$ cat src/rtl/line_memory_arbiter.sv
// Arbitrates a single-port line memory between the instruction refill port (read-only)
// and the data refill/write-back port; round-robin on ties, all outputs registered.
module line_memory_arbiter #(
   parameter int ADDR_WIDTH  = 6,
   parameter int LINE_WIDTH  = 128,
   parameter int MEM_LATENCY = 1
) (
   input  logic                    clk,
   input  logic                    reset_n,
   input  logic                    i_req,
   input  logic [ADDR_WIDTH-1:0]   i_addr,
   output logic [LINE_WIDTH-1:0]   i_rdata,
   output logic                    i_ack,
   input  logic                    d_req,
   input  logic                    d_we,
   input  logic [ADDR_WIDTH-1:0]   d_addr,
   input  logic [LINE_WIDTH-1:0]   d_wdata,
   input  logic [LINE_WIDTH/8-1:0] d_byteena,
   output logic [LINE_WIDTH-1:0]   d_rdata,
   output logic                    d_ack,
   output logic [ADDR_WIDTH-1:0]   mem_address,
   output logic [LINE_WIDTH/8-1:0] mem_byteena,
   output logic [LINE_WIDTH-1:0]   mem_data,
   output logic                    mem_wren,
   input  logic [LINE_WIDTH-1:0]   mem_q,
   output logic                    busy
);
   localparam logic [2:0] LAST_COUNT = 3'(MEM_LATENCY);

   typedef enum logic [1:0] {IDLE, ACCESS, DONE} state_t;

   state_t     state;
   logic [2:0] count;
   logic       last_d;
   logic       grant_d;
   logic       grant_we;
   logic       take_d;
   logic       take_we;

   // Handshake: req is a level held until its one-cycle ack and is only sampled in
   // IDLE, so a request raised while busy simply waits for the next IDLE cycle.
   always_comb begin
      take_d  = d_req && (!i_req || !last_d);
      take_we = take_d && d_we;
   end

   always_ff @(posedge clk or negedge reset_n) begin
      if (!reset_n) begin
         state       <= IDLE;
         count       <= '0;
         last_d      <= 1'b0;
         grant_d     <= 1'b0;
         grant_we    <= 1'b0;
         i_rdata     <= '0;
         i_ack       <= 1'b0;
         d_rdata     <= '0;
         d_ack       <= 1'b0;
         mem_address <= '0;
         mem_byteena <= '0;
         mem_data    <= '0;
         mem_wren    <= 1'b0;
         busy        <= 1'b0;
      end else begin
         i_ack    <= 1'b0;
         d_ack    <= 1'b0;
         mem_wren <= 1'b0;
         case (state)
            IDLE: begin
               if (i_req || d_req) begin
                  grant_d     <= take_d;
                  grant_we    <= take_we;
                  last_d      <= take_d;
                  mem_address <= take_d ? d_addr : i_addr;
                  mem_byteena <= take_we ? d_byteena : '1;
                  if (take_d) mem_data <= d_wdata;
                  mem_wren    <= take_we;
                  count       <= '0;
                  busy        <= 1'b1;
                  state       <= ACCESS;
               end
            end
            ACCESS: begin
               if (grant_we) begin
                  mem_byteena <= '0;
                  d_ack       <= 1'b1;
                  state       <= DONE;
               end else if (count == LAST_COUNT) begin
                  // Read data is valid on the last ACCESS cycle; capture on its closing edge.
                  if (grant_d) begin
                     d_rdata <= mem_q;
                     d_ack   <= 1'b1;
                  end else begin
                     i_rdata <= mem_q;
                     i_ack   <= 1'b1;
                  end
                  mem_byteena <= '0;
                  state       <= DONE;
               end else begin
                  count <= count + 3'd1;
               end
            end
            DONE: begin
               busy  <= 1'b0;
               state <= IDLE;
            end
            default: state <= IDLE;
         endcase
      end
   end
endmodule

$ cat config.mk
export PLATFORM = asap7
export DESIGN_NAME = line_memory_arbiter
export DESIGN_NICKNAME = d
export VERILOG_FILES = /design/src/rtl/line_memory_arbiter.sv
export SDC_FILE = /design/constraint.sdc
export NUM_CORES = 1
export LEC_CHECK = 0
export ABC_AREA = 0
export BUFFER_PORTS_ARGS = -buffer_cell BUFx2_ASAP7_75t_R
export CORE_ASPECT_RATIO = 1.1
export CORE_MARGIN = 1.5
export CORE_UTILIZATION = 35
export CORNER = BC
export DETAILED_ROUTE_END_ITERATION = 7
export GPL_TIMING_DRIVEN = 0
export SYNTH_ARGS = -nofsm -noshare
export SYNTH_HDL_FRONTEND = slang
export SYNTH_SLANG_ARGS = --single-unit
$ cat constraint.sdc
# times in ps, capacitances in fF
create_clock -name clk -period 485 [get_ports clk]
set_clock_uncertainty 20 [all_clocks]
set_input_delay 48.5 -clock clk [delete_from_list [all_inputs] [get_ports clk]]
set_output_delay 48.5 -clock clk [all_outputs]
set_load 0.5 [all_outputs]
== Yosys cells after proc, flatten, opt, wreduce, memory -nomap -nowiden ==
Index checks and enable logic that the tools add are counted.
W data, S select, Z words.

* Register bits: 417
* Bits of input ports: 289
* Logic and storage cells: 66

* $add $sub $neg: 1
* Eq/ne operators: 7
* Multiplexer cells: 26
* Bitwise gates (word level): 2
* Reductions and logical operators: 17

{| class="wikitable"
|+ Operators by type and width
! operator !! number
|-
| $mux W16 || 4
|-
| $pmux W16 S2 || 1
|-
| $reduce_and A4 Y1 || 3
|-
| $mux W1 || 11
|-
| $mux W3 || 3
|-
| $mux W2 || 3
|-
| $mux W6 || 1
|-
| $ne A2 B2 Y1 const B || 3
|-
| $pmux W3 S2 || 1
|-
| $reduce_and A2 Y1 || 3
|-
| $reduce_and A3 Y1 || 2
|-
| $pmux W2 S2 || 1
|-
| $reduce_bool A2 Y1 || 2
|-
| $add A3 B1 Y3 const B || 1
|-
| $eq A3 B1 Y1 const B || 1
|-
| $ne A3 B3 Y1 const B || 1
|-
| $eq A2 B1 Y1 const B || 1
|-
| $eq A2 B2 Y1 const B || 1
|-
| $logic_and A1 B1 Y1 || 2
|-
| $logic_not A1 Y1 || 2
|-
| $logic_not A2 Y1 || 1
|-
| $logic_or A1 B1 Y1 || 2
|-
| $not A1 Y1 || 2
|-
| $pmux W1 S2 || 1
|}

== Logic depth before layout (Yosys ltp) ==
Gate-level depths: netlist of the first run.

* Word-level depth: 7
* Mapped depth: 7
* Gate-level depth less buffers: 4

== Worst setup path after synthesis of the first run ==
OpenSTA, ideal clock, no wires.

* Kind: register to register
* From: register count[0]
* To: register d_rdata[10]
* Setup time: 14.6 ps
* Data arrival time: 167.9 ps
* Data required time: 450.4 ps
* Slack: 282.5 ps
* Stages on the path, launching flop included: 7
* Period minus slack after synthesis: 202.5 ps
* Cells stage by stage: DFFASRHQNx1 -> INVx2 -> AND4x2 -> BUFx6f -> BUFx6f -> AND3x1 -> AO21x2

* Word-level cells in the longest chain between the ends: 2

{| class="wikitable"
|+ RTL lines
! what !! RTL line !! source
|-
| start, declared || 33 || <nowiki>logic [2:0] count;</nowiki>
|-
| start signal, assigned || 99 || <nowiki>count <= count + 3'd1;</nowiki>
|-
| $eq A3 B1 Y1 || 87 || <nowiki>end else if (count == LAST_COUNT) begin</nowiki>
|-
| $reduce_and A4 Y1 (no line) || - ||
|-
| end signal, assigned || 90 || <nowiki>d_rdata <= mem_q;</nowiki>
|-
| end, declared || 19 || <nowiki>output logic [LINE_WIDTH-1:0] d_rdata,</nowiki>
|}

No other way between the ends.
A chain may end at the register's enable or synchronous reset.

== Worst setup path in the final report of the first run ==
* From: register count[0]
* To: register i_rdata[116]

* Word-level cells in the longest chain between the ends: 2

{| class="wikitable"
|+ RTL lines
! what !! RTL line !! source
|-
| $eq A3 B1 Y1 || 87 ||
|-
| $reduce_and A4 Y1 (no line) || - ||
|-
| end signal, assigned || 93 || <nowiki>i_rdata <= mem_q;</nowiki>
|-
| end, declared || 12 || <nowiki>output logic [LINE_WIDTH-1:0] i_rdata,</nowiki>
|}

No other way between the ends.

==> flow_summary.ini, run 1 <==
[placement]
place_area_sq_um = 350
io_buffers = 698
dpl.hpwl_mm = 6.82
gp_congestion = 0.604

[pwr]
vdd_drop_max_mv = 6.78
total_leakage_power_nw = 213
p_per_area_nw_per_um2 = 16400
finalPower_w = 0.00685

[final_layout]
final_cell_mix = BUFx2, INVx1, DFFASRHQNx1, TIEHIx1, AND3x1
num_antenna_cells = 0
fin_area_sq_um = 418
syn_to_final_growth_pct = 53.9
drive_gt1_frac = 0.575
fillers = 3961
layout_commonest_cell = BUFx2
final_nets = 4051

[sta]
fmax_ghz = 3.98
rsz0062_at_grt = false
worst_pin_slew_ps = 291
fin_tns_setup_ps = 0
final-max-slew-violation-count = 0
fin_crit_sh = 0.517
report.final.setup_viol = 0
relSlewSlack = 0.0908
fin_crit_ps = 251
hold_viol_final = 0

[die]
boundaryPins = 699
fp.dieH_um = 32.2
die_w_um = 29.5
start_util = 0.354
rows = 107
core_area_sq_um = 766
die-area_sq_um = 951

[synth]
synth.avg_cell_area_sq_um = 0.149
synth_area_sq_um = 271
ys_seq_area_frac = 0.583
yosys.cell_types.count = 28
synth_cells = 1815
ys_warn_count = 1
ys_ff_latch = 417

[setup_path]
start_kind = register
cp-end-kind = register
critPathKind = reg -> reg
arrival_ps = 287
crit_required_ps = 521
critPathMaxFanout = 10
r2r_cells = 7

[hold_path]
hp-class = in -> reg
hold_depth = 5

[run_status]
outcome = finished, final reports clean

[clock_tree]
clockBufferDepth = 3
post-cts-setup-buffer-count = 0
cts_tree = built
root_buffer = BUFx8
path_clk_slew_ps = 19
htreeDepth = 1
hold_buffers = 649
cts_sinks = 417
cts_buffers = 23
clkLatencyLatePin_ps = 70

[route]
m3_length_mm = 4.50
wl_m2_mm = 3.13
routed_via_density = 6.21
wl_mm = 9.37
drt_iter0_markers = 439
detail-route-antenna-nets = 0
wl_per_cell_um = 2.32
first_pass_iters = 3
vias = 25100
dr_wl_m4_mm = 1.16
drc_errors = 0

[run]
drv_cap = 0

[global_routing]
grt_max_degree = 108
grt_usage = 0.112
grt_pass1_vias = 23000
grt_pass1_wl_mm = 13.5
grt.overflow.total = 0
-- cells in the mapped netlist (all sizes together) --
master / n / share of area
OAI21: 34 / 0.015
OA21: 135 / 0.051
AO32: 1 / 0.00043
OA22: 6 / 0.0032
NAND3: 1 / 0.00059
AND2: 8 / 0.0026
OR3: 1 / 0.00032
TIEHI: 1 / 0.00016
OR2: 129 / 0.042
AND3: 258 / 0.083
AO21: 269 / 0.098
OR5: 1 / 0.00043
BUF: 121 / 0.048
AO22: 1 / 0.00048
NAND2: 7 / 0.0027
AND4: 2 / 0.00086
AO211: 1 / 0.00086
NOR2: 2 / 0.00064
INV: 420 / 0.068
DFFASRHQN: 417 / 0.58
-- metal layers --
metal | track usage | part of all wire | up-vias
M7 | 0.000699 | 0.00064 | -
M6 | 0 | 0 | 2
M5 | 0.0408 | 0.061 | 4
M4 | 0.0449 | 0.12 | 484
M3 | 0.227 | 0.48 | 1988
M2 | 0.239 | 0.33 | 13500
M1 | - | - | 9118
-- stage by stage --
| stage | util | hold slack (ps) | cells | setup slack [ps] |
|---|---|---|---|---|
| final | 0.545 | 1.71 | 4046 | 234 |
| after global routing | 0.545 | 0.0103 | 4046 | 224 |
| after CTS | 0.530 | -21.8 | 3890 | 237 |
| after detailed placement | 0.456 | 18.2 | 3200 | 247 |
| after global placement | 0.455 | 18.0 | 3197 | -164 |
| after floorplan | - | 11.6 | 2231 | 283 |
-- sequential cells by signal, summed over array words and instances (netlist names) --
name / count
busy: 1
count: 3
mem_byteena: 16
grant_d: 1
d_rdata: 128
i_rdata: 128
mem_address: 6
d_ack: 1
mem_wren: 1
grant_we: 1
state: 2
i_ack: 1
mem_data: 128
-- worst paths after layout --
path                                 startpoint               to  slack [ps]
worst min-delay path                 mem_q[108]     i_rdata[108]           2
max in group asynchronous               reset_n      i_rdata[15]         245
worst max-delay path                   count[0]     i_rdata[116]         234
worst max register to register         count[0]     i_rdata[116]         234
min in group asynchronous               reset_n      mem_data[3]           8
worst min register to register  mem_byteena[10]  mem_byteena[10]          19
-- cells by family after synthesis --
| family | after synthesis | share of synthesized area |
|---|---|---|
| compound gates | 447 | 0.169 |
| buf+inv | 541 | 0.115 |
| flops | 417 | 0.583 |
| other cells | 1 | 0.000161 |
| simple gates | 409 | 0.133 |
-- where the power goes --
part | internal (W) | switching [W] | leakage, nW
registers | 0.00215 | 0.000204 | 48.2
logic | 0.00188 | 0.00164 | 156
clock network | 0.000519 | 0.000466 | 8.97
total | 0.00454 | 0.00231 | 213
-- worst max-delay path, stage by stage (launching register included) --
cell and delay [ps]:
DFFASRHQNx1 59, INVx2 13, AND3x2 31, BUFx3 28
BUFx2 30, AND3x1 21, BUFx2 13, AO21x2 11
-- layout make-up --
class,count,area (sq um),area share
multi-input cells,856,81.9,0.196
tie cells,417,18.2,0.0437
flip-flops and latches,417,158,0.379
clock buffers,37,9.01,0.0216
repair buffers,1506,111,0.266
clock inverters,4,0.306,0.000733
plain buffers,121,12.9,0.0309
inverters,420,18.4,0.0441
well taps,268,7.81,0.0187
Power figures use the tool's default switching activity.
==> inputs of run 2 (changes only) <==
- clock period: 485 -> 220 ps (I/O delays scaled with it)
==> flow_summary.ini, run 2 (same netlist as run 1, synthesis figures left out) <==
[sta]
fin_crit_ps = 226
post-route-worst-setup-slack_ps = -5.98
holdWs_ps = 0.421
rsz0062_at_grt = true
fmax_ghz = 4.43
hold_viol_final = 0
report.final.setup_viol = 78
fin_crit_sh = 1.03
final-max-slew-violation-count = 40
relSlewSlack = -0.0952
worst_pin_slew_ps = 350

[setup_path]
crit_start = state[0]
critPathCapture = mem_data[54]
timing.rr.start = state[0]
r2r_setup_slack_ps = -6
crit_required_ps = 255
cp-end-kind = register
critPathKind = reg -> reg
start_kind = register
arrival_ps = 261
rr_endpoint = mem_data[54]
critPathMaxFanout = 10
r2r_cells = 7

[die]
boundaryPins = 699
start_util = 0.354
core_area_sq_um = 766
die-area_sq_um = 951
die_w_um = 29.5
rows = 107
fp.dieH_um = 32.2

[pwr]
p_per_area_nw_per_um2 = 33500
seqPwrFrac = 0.332
total_leakage_power_nw = 246
p_sw_w = 0.00531
internal_power_w = 0.0104
combPwrFrac = 0.530
clkPwrFrac = 0.139
p_sw_frac = 0.339
vdd_drop_max_mv = 16.6

[route]
first_pass_iters = 4
routed_via_density = 6.15
drt_iter0_markers = 518
vias = 28600
detail-route-antenna-nets = 0
drc_errors = 0
wl_per_cell_um = 2.30
wl_mm = 10.7

[clock_tree]
htreeDepth = 1
cts_tree = built
root_buffer = BUFx8
clockBufferDepth = 3
cts_sinks = 417
cts_buffers = 23
clkLatencyLatePin_ps = 71
path_clk_slew_ps = 15

[run]
drv_cap = 0

[run_status]
violations = slew limit, setup timing
outcome = finished with violations

[final_layout]
syn_to_final_growth_pct = 72.5
reg.largest.list = d_rdata: 128 flops, i_rdata: 128 flops, mem_data: 128 flops
final_nets = 4660
layout_commonest_cell = BUFx2
drive_gt1_frac = 0.634
num_antenna_cells = 0
final_cell_mix = BUFx2, INVx1, DFFASRHQNx1, TIEHIx1, AND3x1
layoutNonFillerInstCount = 4655

[placement]
place_inst = 3200
dpl.hpwl_mm = 6.82
io_buffers = 698
gp_congestion = 0.604
post-place-ws_ps = -17.9

[global_routing]
grt_pass1_vias = 23200
grt_pass1_wl_mm = 13.5
grt_usage = 0.113
grt.overflow.total = 0
grt_max_degree = 110

[hold_path]
hp-class = in -> reg
==> run 2: changes by cell type in the layout (fill, tap and decap cells not counted), sizes merged <==
| cell | change |
|---|---|
| BUF | +609 |
==> run 2: how the worst min path moves through the flow <==
stage / from / endpoint / slack (ps) / depth (start not counted)
after floorplan: reset_n / busy / -15 / 0
after global placement: d_byteena[8] / mem_byteena[8] / 17 / 3
after detailed placement: reset_n / mem_data[14] / 14 / 1
after CTS: mem_q[59] / d_rdata[59] / -49 / 3
after global routing: d_wdata[46] / mem_data[46] / -2 / 7
final: d_byteena[0] / mem_byteena[0] / 0.4 / 8
==> run 2: layout make-up <==
cell class	count	area, sq um
Timing Repair Buffer	2115	158
Fill cell	3431	298
Tap cell	268	7.81
Sequential cell	417	158
Inverter	420	18.4
Multi-Input combinational cell	856	81.9
Tie cell	417	18.2
Clock inverter	4	0.306
Buffer	121	16.1
Clock buffer	37	9.01
==> run 2: metal layers <==
layer  track usage  wire, um
M2           0.239      3280
M4          0.0452      1410
M5          0.0461       669
M7               0        14
M6               0         0
M3           0.226      5310
==> run 2: critical path, stage by stage (launching register included) <==
cell and delay [ps]:
DFFASRHQNx1 53, BUFx3 20, NAND2x1 14, AO211x2 25, BUFx6f 18, BUFx6f 19
OR2x2 16, OA21x2 17
==> run 2: metrics by stage <==
| stage | TNS, ps | power [W] | utilization | cell area, sq um |
|---|---|---|---|---|
| 5_1_grt | -1463 | 0.0161 | 0.611 | 468 |
| 3_3_place_gp | -147648 | 0.0124 | 0.455 | 348 |
| 3_5_place_dp | -1797 | 0.0124 | 0.456 | 350 |
| 2_1_floorplan | 0 | 0.00981 | - | 290 |
| 6_report | -117 | 0.0157 | 0.611 | 468 |
| 4_1_cts | -4.42 | 0.0151 | 0.534 | 409 |
==> run 2: repair_timing <==
| action | in CTS | in global routing |
|---|---|---|
| cloned | 1 | 13 |
| pin swaps | 3 | 7 |
| endpoints found under the setup margin | 321 | 462 |
| setup buffers | 7 | 4 |
| hold endpoints to repair | 598 | 284 |
| hold buffers | 651 | 738 |
==> run 2: power by group through the flow <==
stage / combinational, W / sequential, W / clock (W)
after detailed placement: 0.00713 / 0.00525 / 0
after floorplan: 0.00462 / 0.00519 / 0
after global placement: 0.00708 / 0.00532 / 0
final: 0.00830 / 0.00519 / 0.00217
after CTS: 0.00769 / 0.00517 / 0.00218
after global routing: 0.00863 / 0.00524 / 0.00226
